===== src/rtl/lc3b_pkg.sv =====
// Shared LC-3b register-file constants and the arbiter state encoding.
package lc3b_pkg;
  localparam int DATA_W   = 16;
  localparam int ADDR_W   = 3;
  localparam int NUM_REGS = 8;

  typedef enum logic [1:0] {
    PRI_A  = 2'd0,
    PRI_B  = 2'd1,
    LOCK_B = 2'd2
  } arb_state_e;
endpackage


===== src/rtl/rr_grant2.sv =====
// Two-way round-robin grant with a B-side lock and a starvation safety counter.
module rr_grant2
  import lc3b_pkg::*;
#(
  parameter int STARVE_MAX = 4
) (
  input  logic       clk,
  input  logic       rst_n,
  input  logic       a_req_i,
  input  logic       b_req_i,
  input  logic       b_lock_i,
  output logic       a_gnt_o,
  output logic       b_gnt_o,
  output arb_state_e state_o
);
  localparam int CNT_W = $clog2(STARVE_MAX + 1);
  localparam logic [CNT_W-1:0] STARVE_LIM = CNT_W'(STARVE_MAX);

  arb_state_e       state_q, state_d;
  logic [CNT_W-1:0] starve_q, starve_d;

  always_ff @(posedge clk or negedge rst_n) begin
    if (!rst_n) begin
      state_q  <= PRI_A;
      starve_q <= '0;
    end else begin
      state_q  <= state_d;
      starve_q <= starve_d;
    end
  end

  // Grants are forced low while reset is asserted so nothing leaks to the register file.
  always_comb begin
    a_gnt_o  = 1'b0;
    b_gnt_o  = 1'b0;
    state_d  = state_q;
    starve_d = starve_q;
    if (rst_n) begin
      if (state_q == LOCK_B) begin
        b_gnt_o = b_req_i;
      end else if (b_req_i && (starve_q == STARVE_LIM)) begin
        b_gnt_o = 1'b1;
      end else if (a_req_i && b_req_i) begin
        a_gnt_o = (state_q == PRI_A);
        b_gnt_o = (state_q != PRI_A);
      end else begin
        a_gnt_o = a_req_i;
        b_gnt_o = b_req_i;
      end

      if (b_gnt_o) begin
        starve_d = '0;
      end else if (a_gnt_o && b_req_i && (starve_q != STARVE_LIM)) begin
        starve_d = starve_q + 1'b1;
      end

      if (b_gnt_o && b_lock_i) begin
        state_d = LOCK_B;
      end else begin
        unique case (state_q)
          PRI_A:   if (a_gnt_o && b_req_i) state_d = PRI_B;
          PRI_B:   if (b_gnt_o) state_d = PRI_A;
          LOCK_B:  if (!b_lock_i) state_d = PRI_A;
          default: state_d = PRI_A;
        endcase
      end
    end
  end

  assign state_o = state_q;
endmodule


===== src/rtl/regfile_arbiter.sv =====
// Shares the LC-3b 8x16 register file between the core sequencer (A) and the debug port (B).
module regfile_arbiter
  import lc3b_pkg::*;
#(
  parameter int DATA_W     = lc3b_pkg::DATA_W,
  parameter int ADDR_W     = lc3b_pkg::ADDR_W,
  parameter int STARVE_MAX = 4
) (
  input  logic              clk,
  input  logic              rst_n,
  input  logic              a_req,
  input  logic              a_we,
  input  logic [ADDR_W-1:0] a_dr,
  input  logic [ADDR_W-1:0] a_sr1,
  input  logic [ADDR_W-1:0] a_sr2,
  input  logic [DATA_W-1:0] a_data,
  output logic              a_gnt,
  output logic              a_rvalid,
  input  logic              b_req,
  input  logic              b_we,
  input  logic [ADDR_W-1:0] b_dr,
  input  logic [ADDR_W-1:0] b_sr1,
  input  logic [ADDR_W-1:0] b_sr2,
  input  logic [DATA_W-1:0] b_data,
  input  logic              b_lock,
  output logic              b_gnt,
  output logic              b_rvalid,
  output logic              rf_ld_reg,
  output logic [ADDR_W-1:0] rf_dr,
  output logic [ADDR_W-1:0] rf_sr1,
  output logic [ADDR_W-1:0] rf_sr2,
  output logic [DATA_W-1:0] rf_data,
  input  logic [DATA_W-1:0] rf_sr1_out,
  input  logic [DATA_W-1:0] rf_sr2_out,
  output logic [DATA_W-1:0] rd1,
  output logic [DATA_W-1:0] rd2,
  output arb_state_e        dbg_state
);
  // Handshake: x_req is a single-cycle offer; the access happens in the cycle x_gnt is
  // high (same cycle, combinational); read data returns next cycle with x_rvalid, no backpressure.
  logic              a_rvalid_q, b_rvalid_q;
  logic [ADDR_W-1:0] dr_q, sr1_q, sr2_q;
  logic [DATA_W-1:0] data_q;

  rr_grant2 #(
    .STARVE_MAX(STARVE_MAX)
  ) u_grant (
    .clk     (clk),
    .rst_n   (rst_n),
    .a_req_i (a_req),
    .b_req_i (b_req),
    .b_lock_i(b_lock),
    .a_gnt_o (a_gnt),
    .b_gnt_o (b_gnt),
    .state_o (dbg_state)
  );

  // With no grant the address/data lines hold their previous value.
  always_comb begin
    rf_ld_reg = 1'b0;
    rf_dr     = dr_q;
    rf_sr1    = sr1_q;
    rf_sr2    = sr2_q;
    rf_data   = data_q;
    if (b_gnt) begin
      rf_ld_reg = b_we;
      rf_dr     = b_dr;
      rf_sr1    = b_sr1;
      rf_sr2    = b_sr2;
      rf_data   = b_data;
    end else if (a_gnt) begin
      rf_ld_reg = a_we;
      rf_dr     = a_dr;
      rf_sr1    = a_sr1;
      rf_sr2    = a_sr2;
      rf_data   = a_data;
    end
  end

  always_ff @(posedge clk or negedge rst_n) begin
    if (!rst_n) begin
      a_rvalid_q <= 1'b0;
      b_rvalid_q <= 1'b0;
      dr_q       <= '0;
      sr1_q      <= '0;
      sr2_q      <= '0;
      data_q     <= '0;
    end else begin
      a_rvalid_q <= a_gnt;
      b_rvalid_q <= b_gnt;
      dr_q       <= rf_dr;
      sr1_q      <= rf_sr1;
      sr2_q      <= rf_sr2;
      data_q     <= rf_data;
    end
  end

  assign a_rvalid = a_rvalid_q;
  assign b_rvalid = b_rvalid_q;
  assign rd1      = rf_sr1_out;
  assign rd2      = rf_sr2_out;
endmodule


===== config.mk =====
export PLATFORM = ihp-sg13g2
export DESIGN_NAME = regfile_arbiter
export DESIGN_NICKNAME = d
export VERILOG_FILES = /design/src/rtl/lc3b_pkg.sv /design/src/rtl/rr_grant2.sv /design/src/rtl/regfile_arbiter.sv
export SDC_FILE = /design/constraint.sdc
export NUM_CORES = 1
export LEC_CHECK = 0
export ABC_AREA = 0
export BUFFER_PORTS_ARGS = -buffer_cell sg13g2_buf_1
export CAP_MARGIN = 20
export CORE_MARGIN = 25
export CORE_UTILIZATION = 46
export DETAILED_ROUTE_END_ITERATION = 10
export GPL_TIMING_DRIVEN = 0
export PLACE_DENSITY = 0.95
export SYNTH_ARGS = -nofsm -noshare
export SYNTH_HDL_FRONTEND = slang
export SYNTH_SLANG_ARGS = --single-unit

===== constraint.sdc =====
create_clock -name clk -period 2.4 [get_ports clk]
set_clock_uncertainty 0.05 [all_clocks]
set_input_delay 0.72 -clock clk [delete_from_list [all_inputs] [get_ports clk]]
set_output_delay 0.72 -clock clk [all_outputs]
set_load 0.01 [all_outputs]

==> results.tsv, run 1 <==
metric	value	unit
status	finished with violations	
violations	setup timing	
synth_seq_cells	32	
synthCells	211	
drt_drc_violations_left	0	
syn_area	3344	sq um
core-area	7025	sq um
cts_sinks	32	
min_from	dr_q[0]	
p_comb_share	36.6	%
dieArea	18300	sq um
routed_via_density	5.555	
metal4_usage	1.260	%
cp.arrival	1.69	ns
max-cap-violations	0	
r2r-start	u_grant.starve_q[1]	
ctsHtreeMaxLevel	3	
clk_pin_slew_worst_paths	0.04	ns
clockPowerShare	14.8	%
antenna_found_initial	0	
area_delta_synth_final	69.29	%
die_h	135.3	um
via_count	2572	
min_to	dr_q[0]	
cellInternalPower	0.001367	W
finalHoldViolCount	0	
ctsRootBufferMaster	buf_4	
tightest_slew	0.2478	ns
grtUsagemetal3	16.17	%
rows	22	
cts_max_path_buffers	2	
setup_viol	6	
final_cell_mix	buf_1 (233), dfrbpq_1 (32), inv_1 (30), buf_2 (30), a22oi_1 (27)	
tritoncts	done	
power_switching	0.0005205	W
rrSetupSlack	0.30	ns
yosysWarningCount	1	
syn_nets	300	
cp.required	1.63	ns
rr_endpoint	data_q[12]	
worstSetupEndpointType	primary output	
cp_slowest_cell	a22oi_1	
slew_headroom	90.12	%
nWellTaps	0	
die_w	135.3	um
hold_depth	2	
min_period_over_period	102.5	%
rsz0062_at_grt	yes	
power_density	333.4	nW/um^2
cp_cell_sequence	buf_16 -> nand2b_1 -> o21ai_1 -> or2_1 -> buf_8 -> buf_8 -> buf_8 -> nand2_2 -> a22oi_1 -> buf_1 -> buf_2	
final_util	80.58	%
crit_type	in -> out	
worst_slack	-0.05991	ns
power_leakage	150.0	nW
pre_cts_slack	-1.252	ns
fin_crit	2.460	ns
netSwitchingFraction	27.58	%
routed_wl	14.94	mm
ios	153	
seqPwrFrac	48.6	%
drt_iter0_markers	347	
worst-r2r-cell-count	22	
nets	554	
start_kind	primary input	
port-buffer-count	120	
finalSetupTns	-0.2342	ns
dp_hpwl	9.118	mm
path_common_cell	buf_8	
numCtsBuffers	9	
max_stage_delay	0.13	ns
yosysSeqAreaShare	46.89	%
fanout_violations	0	
hp-class	reg -> reg	
groute.usage.overall	10.80	%
path_delay_family	buffers and inverters	
diodes	0	
worst-path-buf-inv	6	
grtUsagemetal2	27.22	%
top_usage_layer	Metal2	
wire_per_inst	32.26	um
ant_nets	0	
drive_gt1_share	20.52	%
hold_buffers	0	
gp_routability_congestion	0.6406	
grt-ovfl-total	0	
first_pass_iters	5	
path_max_fanout	8	
fmax	0.4065	GHz
grt_pass1_vias	2505	
final_common_cell	buf_1	
grt_max_degree	9	
initial_core_util	47.60	%
syn_area_per_cell	15.85	sq um
drv_slew	0	
insertion_delay	0.22	ns
vdd_drop_max	3.471	mV
grt_pass1_wl	20.45	mm
synth.distinct_cells	24	
## worst max path at each step
stage | from | end | slack, ns | cells after the start
CTS | rst_n | rf_data[12] | -0.06 | 13
detailed placement | rst_n | rf_data[9] | -1.25 | 14
global route | b_req | rf_data[12] | -0.12 | 11
global placement | rst_n | rf_data[9] | -0.68 | 7
finish | b_req | rf_data[12] | -0.06 | 11
floorplan | b_req | rf_data[13] | 0.34 | 8
## cell usage after synthesis, drive strengths merged
cell | count | area share, %
nor2 | 2 | 0.43
or2 | 1 | 0.27
nor2b | 1 | 0.27
dfrbpq | 32 | 47
mux2 | 1 | 0.54
nand2b | 4 | 1.1
buf | 43 | 15
nor4 | 1 | 0.33
inv | 31 | 5.9
a221oi | 1 | 0.43
a22oi | 27 | 8.8
o21ai | 3 | 0.81
nor3 | 1 | 0.27
a21oi | 28 | 11
a21o | 1 | 0.38
nand3 | 2 | 0.54
nand2 | 32 | 7.1
## flip-flops by register name, indices dropped and copies added (netlist names)
register and cells:
b_rvalid 1, sr2_q 3, data_q 16, sr1_q 3
u_grant.starve_q 3, u_grant.state_o 2, dr_q 3, a_rvalid 1
## kinds of logic (layout without fill, tap and decap cells)
family | count (synthesis) | count (layout) | share of synthesized area (%)
buffers and inverters | 74 | 326 | 21.22
AO/OA/AOI/OAI | 60 | 60 | 21.08
flip-flops | 32 | 32 | 46.89
AND/OR/NAND/NOR | 44 | 44 | 10.26
multiplexers | 1 | 1 | 0.5428
## per-stage QoR
stage / hold slack (ns) / std cells / power (W) / area, sq um
after floorplan: 0.2512 / 211 / 0.001125 / 3344
after global placement: 0.2371 / 331 / 0.001270 / 4215
after detailed placement: 0.2446 / 347 / 0.001298 / 4331
after CTS: 0.2539 / 463 / 0.001788 / 5630
after global routing: 0.2732 / 463 / 0.001980 / 5661
final: 0.2503 / 463 / 0.001887 / 5661
## repair_timing
action                     4_1_cts  5_1_grt
resized for setup               68       27
setup endpoints to repair       53       32
gates cloned                     0        0
pin swaps                       34       26
setup buffers                  114       24
## cell type report
type / instances / area, sq um
Sequential cell: 32 / 1568
Multi-Input combinational cell: 105 / 1112
Inverter: 31 / 197.8
Buffer: 41 / 479.0
Fill cell: 250 / 1364
Clock buffer: 9 / 130.6
Timing Repair Buffer: 245 / 2174
## worst min-delay path, cell delays in order (launching register included)
cell and delay (ns):
dfrbpq_1 0.17, nand2_1 0.03, a22oi_1 0.06
## power groups by stage
stage | combinational, W | sequential (W) | clock, W
final | 0.000692 | 0.000917 | 0.000279
after floorplan | 0.000221 | 0.000905 | 0
after CTS | 0.000620 | 0.000904 | 0.000264
after detailed placement | 0.000387 | 0.000911 | 0
after global placement | 0.000364 | 0.000907 | 0
after global routing | 0.000758 | 0.000922 | 0.000301
## routing by layer
metal   vias to the layer above  wire, um
Metal5                        -        17
Metal4                        8      1408
Metal3                      168      6415
Metal2                     1197      7096
Metal1                     1199         -
(Power assumes the default switching activity.)
==> inputs of run 2 (changes only) <==
CORE_UTILIZATION = 43   (was 46)
PLACE_DENSITY = 0.92   (was 0.95)
clock period = 2.57 ns   (was 2.4 ns; I/O delays follow)
==> results.tsv, run 2 (same netlist as run 1, synthesis figures left out) <==
metric	value	unit	change
status	complete, no violations		
ctsRootBufferMaster	buf_4		
rsz0062_at_grt	yes		
cp-startpoint	a_req		
fin_crit	2.510	ns	
max-cap-violations	0		unchanged
dp_hpwl	9.119	mm	about the same
ctsHtreeMaxLevel	3		unchanged
r2r-start	u_grant.starve_q[1]		
fmax	0.3983	GHz	
area_delta_synth_final	56.05	%	
antenna_found_initial	0		unchanged
diodes	0		unchanged
power_density	300.1	nW/um^2	-10%
hp-class	reg -> reg		
start_kind	primary input		
cp.arrival	1.69	ns	about the same
clockPowerShare	15.3	%	+0.5 points
setup_viol	0		-6
path_max_fanout	8		unchanged
p_comb_share	30.6	%	-6.0 points
power_switching	0.0003750	W	-28%
min_period_over_period	97.68	%	
final_common_cell	buf_1		
insertion_delay	0.22	ns	about the same
drive_gt1_share	17.46	%	-3.1 points
grt_max_degree	9		unchanged
fill_cells	353		+41%
dieArea	19100	sq um	+4.4%
numCtsBuffers	9		unchanged
slew_headroom	90.95	%	+0.83 points
regMostFlops	data_q		
worst-r2r-cell-count	22		unchanged
rows	22		unchanged
worstSetupEndpointType	primary output		
final_util	71.83	%	-8.8 points
grt_pass1_wl	16.66	mm	-19%
cts_max_path_buffers	2		unchanged
drv_slew	0		unchanged
clk_pin_slew_worst_paths	0.04	ns	about the same
first_pass_iters	4		-1
initial_core_util	46.03	%	-1.6 points
pre_cts_slack	-1.084	ns	+0.1678 ns
rr_endpoint	data_q[11]		
power_leakage	173.5	nW	+16%
grt_pass1_vias	2185		-13%
tritoncts	done		
cp.required	1.75	ns	+0.12 ns
nWellTaps	0		unchanged
drt_drc_violations_left	0		unchanged
seqPwrFrac	54.1	%	+5.5 points
die_h	138.2	um	+2.2%
ios	153		unchanged
cellInternalPower	0.001191	W	-13%
final_cell_mix	buf_1 (186), dfrbpq_1 (32), nand2_1 (30), inv_1 (30), a22oi_1 (27)		
nets	492		-11%
tightest_slew	0.2269	ns	-0.02089 ns
routed_wl	11.39	mm	-24%
groute.usage.overall	7.935	%	-2.9 points
finalHoldViolCount	0		unchanged
largest_reg_flops	16		unchanged
fanout_violations	0		unchanged
fin_hold_ws	0.2534	ns	+0.003125 ns
crit_path_end	rf_data[7]		
port-buffer-count	120		unchanged
power.total	0.001566	W	-17%
vdd_drop_max	5.461	mV	+57%
routed_via_density	4.980		-10%
crit_type	in -> out		
hold_buffers	0		unchanged
die_w	138.2	um	+2.2%
wire_per_inst	28.39	um	-12%
netSwitchingFraction	23.94	%	-3.6 points
via_count	1997		-22%
ant_nets	0		unchanged
gp_routability_congestion	0.6344		-0.97%
rrSetupSlack	0.48	ns	+0.18 ns
worst_slack	0.05952	ns	+0.1194 ns
finalSetupTns	0	ns	+0.2342 ns
core-area	7265	sq um	+3.4%
cts_sinks	32		unchanged
grt-ovfl-total	0		unchanged
drt_iter0_markers	120		-65%
-- run 2: cell types whose count changed in the layout (fill, tap and decap cells not counted), sizes merged --
cell and change:
buf -62
-- run 2: what timing repair did --
item / 4_1_cts / 5_1_grt
setup endpoints to repair: 44 / 28
setup buffers: 47 / 6
resized for setup: 56 / 13
pin swaps: 11 / 6
-- run 2: area by class of cell --
cell class / instances / area (sq um) / area share (%)
repair buffers: 181 / 1715 / 32.86
flip-flops and latches: 32 / 1568 / 30.04
inverters: 31 / 197.8 / 3.790
multi-input cells: 105 / 1074 / 20.58
clock buffers: 9 / 130.6 / 2.503
plain buffers: 43 / 533.4 / 10.22
-- run 2: power groups by stage --
stage / clock network (W) / registers, W / logic (W)
5_1_grt: 0.000266 / 0.000852 / 0.000529
6_report: 0.000240 / 0.000847 / 0.000479
3_3_place_gp: 0 / 0.000847 / 0.000341
3_5_place_dp: 0 / 0.000850 / 0.000360
2_1_floorplan: 0 / 0.000845 / 0.000206
4_1_cts: 0.000241 / 0.000844 / 0.000469
-- run 2: per-stage QoR --
| stage | area [sq um] | std cells |
|---|---|---|
| 4_1_cts | 5158 | 403 |
| 5_1_grt | 5218 | 401 |
| 2_1_floorplan | 3344 | 211 |
| 3_5_place_dp | 4338 | 348 |
| 3_3_place_gp | 4215 | 331 |
| 6_report | 5218 | 401 |
-- run 2: metal layers --
metal | vias up | part of all wire, % | GRT usage (%) | routed length (um)
Metal5 | - | 0 | 0 | 0
Metal4 | 0 | 3.3 | 0.1170 | 381
Metal3 | 60 | 46 | 13.11 | 5217
Metal2 | 863 | 51 | 19.17 | 5786
Metal1 | 1074 | - | - | -
-- run 2: worst min-delay path by stage --
stage	startpoint	to	slack (ns)	depth (start not counted)
floorplan	u_grant.starve_q[1]	u_grant.starve_q[1]	0.25	2
global placement	data_q[13]	data_q[13]	0.24	2
detailed placement	dr_q[0]	dr_q[0]	0.24	2
CTS	dr_q[0]	dr_q[0]	0.25	2
global route	data_q[8]	data_q[8]	0.27	2
finish	data_q[13]	data_q[13]	0.25	2
-- run 2: critical path, stage by stage --
cell and delay (ns):
buf_1 0.06, nor2b_2 0.12, a21oi_2 0.08, buf_8 0.09, buf_8 0.08, buf_2 0.10, buf_8 0.09, a22oi_1 0.10
buf_1 0.10, buf_2 0.08
==> inputs of run 3 (changes only) <==
--- a/config.mk
+++ b/config.mk
@@ -11,3 +11,3 @@
 export CORE_MARGIN = 25
-export CORE_UTILIZATION = 43
+export CORE_UTILIZATION = 42
 export DETAILED_ROUTE_END_ITERATION = 10
@@ -17,2 +17,3 @@
 export SYNTH_HDL_FRONTEND = slang
+export SYNTH_HIERARCHICAL = 1
 export SYNTH_SLANG_ARGS = --single-unit
--- a/constraint.sdc
+++ b/constraint.sdc
@@ -4,2 +4,2 @@
 set_output_delay 0.771 -clock clk [all_outputs]
-set_load 0.01 [all_outputs]
+set_load 0.02 [all_outputs]
==> results.tsv, run 3 <==
metric	value	unit	change
setup_viol	0		unchanged
port-buffer-count	120		unchanged
via_count	1557		-22%
synth_top_area_cell	dfrbpq_1		
min_period_over_period	99.51	%	+1.8 points
routed_via_density	4.990		+0.21%
grtUsagemetal3	11.78	%	-1.3 points
max-cap-violations	0		unchanged
power_density	342.6	nW/um^2	+14%
stdcell_area	4855	sq um	-7.0%
syn_area	3241	sq um	-3.1%
finalHoldViolCount	0		unchanged
worst-r2r-cell-count	11		-50%
grt_max_degree	9		unchanged
yosysSeqAreaShare	48.38	%	+1.5 points
yosysTopAreaCellShare	48.38	%	+1.5 points
metal4_usage	0	%	-0.12 points
cp.arrival	1.74	ns	+0.05 ns
final_common_cell	buf_1		
die_h	137.8	um	-0.25%
placed_cell_area	4191	sq um	-3.4%
synth.most_common_cell	mux2_1		
fin_crit	2.557	ns	+0.04695 ns
dp_hpwl	8.599	mm	-5.7%
ctsHtreeMaxLevel	3		unchanged
synth.distinct_cells	23		-4.2%
antenna_found_initial	0		unchanged
tritoncts	done		
diodes	0		unchanged
final_cell_mix	buf_1 (150), mux2_1 (44), dfrbpq_1 (32)		
power_leakage	195.7	nW	+13%
routed_wl	10.42	mm	-8.5%
cts_sinks	32		unchanged
syn_area_per_cell	21.04	sq um	+33%
cp.required	1.75	ns	about the same
insertion_delay	0.22	ns	about the same
dieArea	19000	sq um	-0.50%
slew_headroom	91.27	%	+0.32 points
nets	403		-18%
drt_drc_violations_left	0		unchanged
ctsRootBufferMaster	buf_4		
rrSetupSlack	0.99	ns	+0.51 ns
top_usage_layer	Metal2		
rows	22		unchanged
fanout_violations	0		unchanged
crit_type	in -> out		
grtUsagemetal2	18.38	%	-0.79 points
tightest_slew	0.2188	ns	-0.008100 ns
drt_iter0_markers	89		-26%
grt-ovfl-total	0		unchanged
numCtsBuffers	9		unchanged
rsz0062_at_grt	yes		
clk_pin_slew_worst_paths	0.04	ns	about the same
regMostFlops	data_q		
die_w	137.8	um	-0.25%
synthCells	154		-27%
cp-startpoint	b_req		
drv_slew	0		unchanged
start_kind	primary input		
synth_common_cells	mux2_1 (45), buf_1 (32), dfrbpq_1 (32)		
gp_routability_congestion	0.5801		-8.6%
grt_pass1_vias	1733		-21%
area_delta_synth_final	49.83	%	
core-area	7265	sq um	unchanged
largest_reg_flops	16		unchanged
finalSetupTns	0	ns	unchanged
synth_seq_cells	32		unchanged
groute.usage.overall	7.361	%	-0.57 points
cts_max_path_buffers	2		unchanged
wire_per_inst	33.40	um	+18%
r2r-start	u_grant/starve_q[1]		
nWellTaps	0		unchanged
hold_buffers	0		unchanged
worstSetupEndpointType	primary output		
vdd_drop_max	3.599	mV	-34%
yosysWarningCount	4		+3
ios	153		unchanged
initial_core_util	44.61	%	-1.4 points
grt_pass1_wl	14.70	mm	-12%
path_max_fanout	8		unchanged
rr_endpoint	data_q[6]		
first_pass_iters	4		unchanged
drive_gt1_share	18.91	%	+1.5 points
ys.flop_type	dfrbpq_1		
crit_path_end	rf_data[2]		
syn_nets	243		-19%
fmax	0.3910	GHz	-1.8%
hp-class	reg -> reg		
synthTopCellsByArea	dfrbpq_1 (48%), mux2_1 (25%), buf_1 (7.2%)		
ant_nets	0		unchanged
status	complete, no violations		
## run 3: cell count changes after synthesis, moves of 9 or more
cell / previous run / this run
a22oi_1: 27 / 1
mux2_1: 1 / 45
a21oi_2: 19 / 0
nand2_1: 31 / 4
a21oi_1: 9 / 0
inv_1: 30 / 2
## run 3: cell families (layout without fill, tap and decap cells)
| kind of cell | Yosys count | in the layout | synth area share (%) |
|---|---|---|---|
| muxes | 51 | 51 | 28.89 |
| AOI/OAI and AO/OA | 11 | 11 | 3.246 |
| DFF | 32 | 32 | 48.38 |
| and+or+nand+nor | 20 | 20 | 5.879 |
| buffers and inverters | 40 | 198 | 13.61 |
## run 3: final cells by class
class / count / area [sq um]
repair buffers: 150 / 1491
plain buffers: 37 / 415.5
fillers: 345 / 2410
multi-input cells: 82 / 1239
inverters: 2 / 10.89
clock buffers: 9 / 130.6
flip-flops and latches: 32 / 1568
## run 3: worst min path at each step
stage                     cells past startpoint  slack (ns)           startpoint                  end
after detailed placement                      2        0.26  u_grant/starve_q[1]  u_grant/starve_q[1]
after global routing                          2        0.31  u_grant/starve_q[2]  u_grant/starve_q[2]
after CTS                                     2        0.27  u_grant/starve_q[1]  u_grant/starve_q[1]
after floorplan                               2        0.23  u_grant/starve_q[2]  u_grant/starve_q[2]
after global placement                        2        0.24  u_grant/starve_q[2]  u_grant/starve_q[2]
final                                         2        0.28  u_grant/starve_q[2]  u_grant/starve_q[2]
## run 3: worst max-delay path, cell delays in order
cell and delay (ns):
buf_16 0.06, o21ai_1 0.04, and4_2 0.22, buf_16 0.10
buf_16 0.07, buf_16 0.07, mux2_1 0.16, mux2_2 0.16
buf_8 0.09
## run 3: routing by layer
| metal | wire length, um | vias up |
|---|---|---|
| Metal1 | - | 845 |
| Metal2 | 5590 | 690 |
| Metal3 | 4687 | 22 |
| Metal4 | 141 | 0 |
| Metal5 | 0 | - |
## run 3: what timing repair did
action,4_1_cts,5_1_grt
gates cloned,0,0
resized for setup,66,7
endpoints found under the setup margin,46,25
pin swaps,2,1
setup buffers,15,7
## run 3: power breakdown
group	switching, W	internal, W
clock network	0.000111	0.000128
registers	0.0000259	0.000820
logic	0.000251	0.000327
total	0.000388	0.00127
## run 3: through the flow
stage	utilization (%)	std cells	total power [W]	hold WS [ns]	worst slack [ns]
floorplan	-	154	0.001146	0.2315	0.1013
global placement	56.59	274	0.001278	0.2443	-0.8198
detailed placement	57.69	285	0.001297	0.2630	-1.315
CTS	66.56	307	0.001651	0.2713	-0.03797
global route	66.83	312	0.001733	0.3051	-0.04959
finish	66.83	312	0.001663	0.2770	0.01257
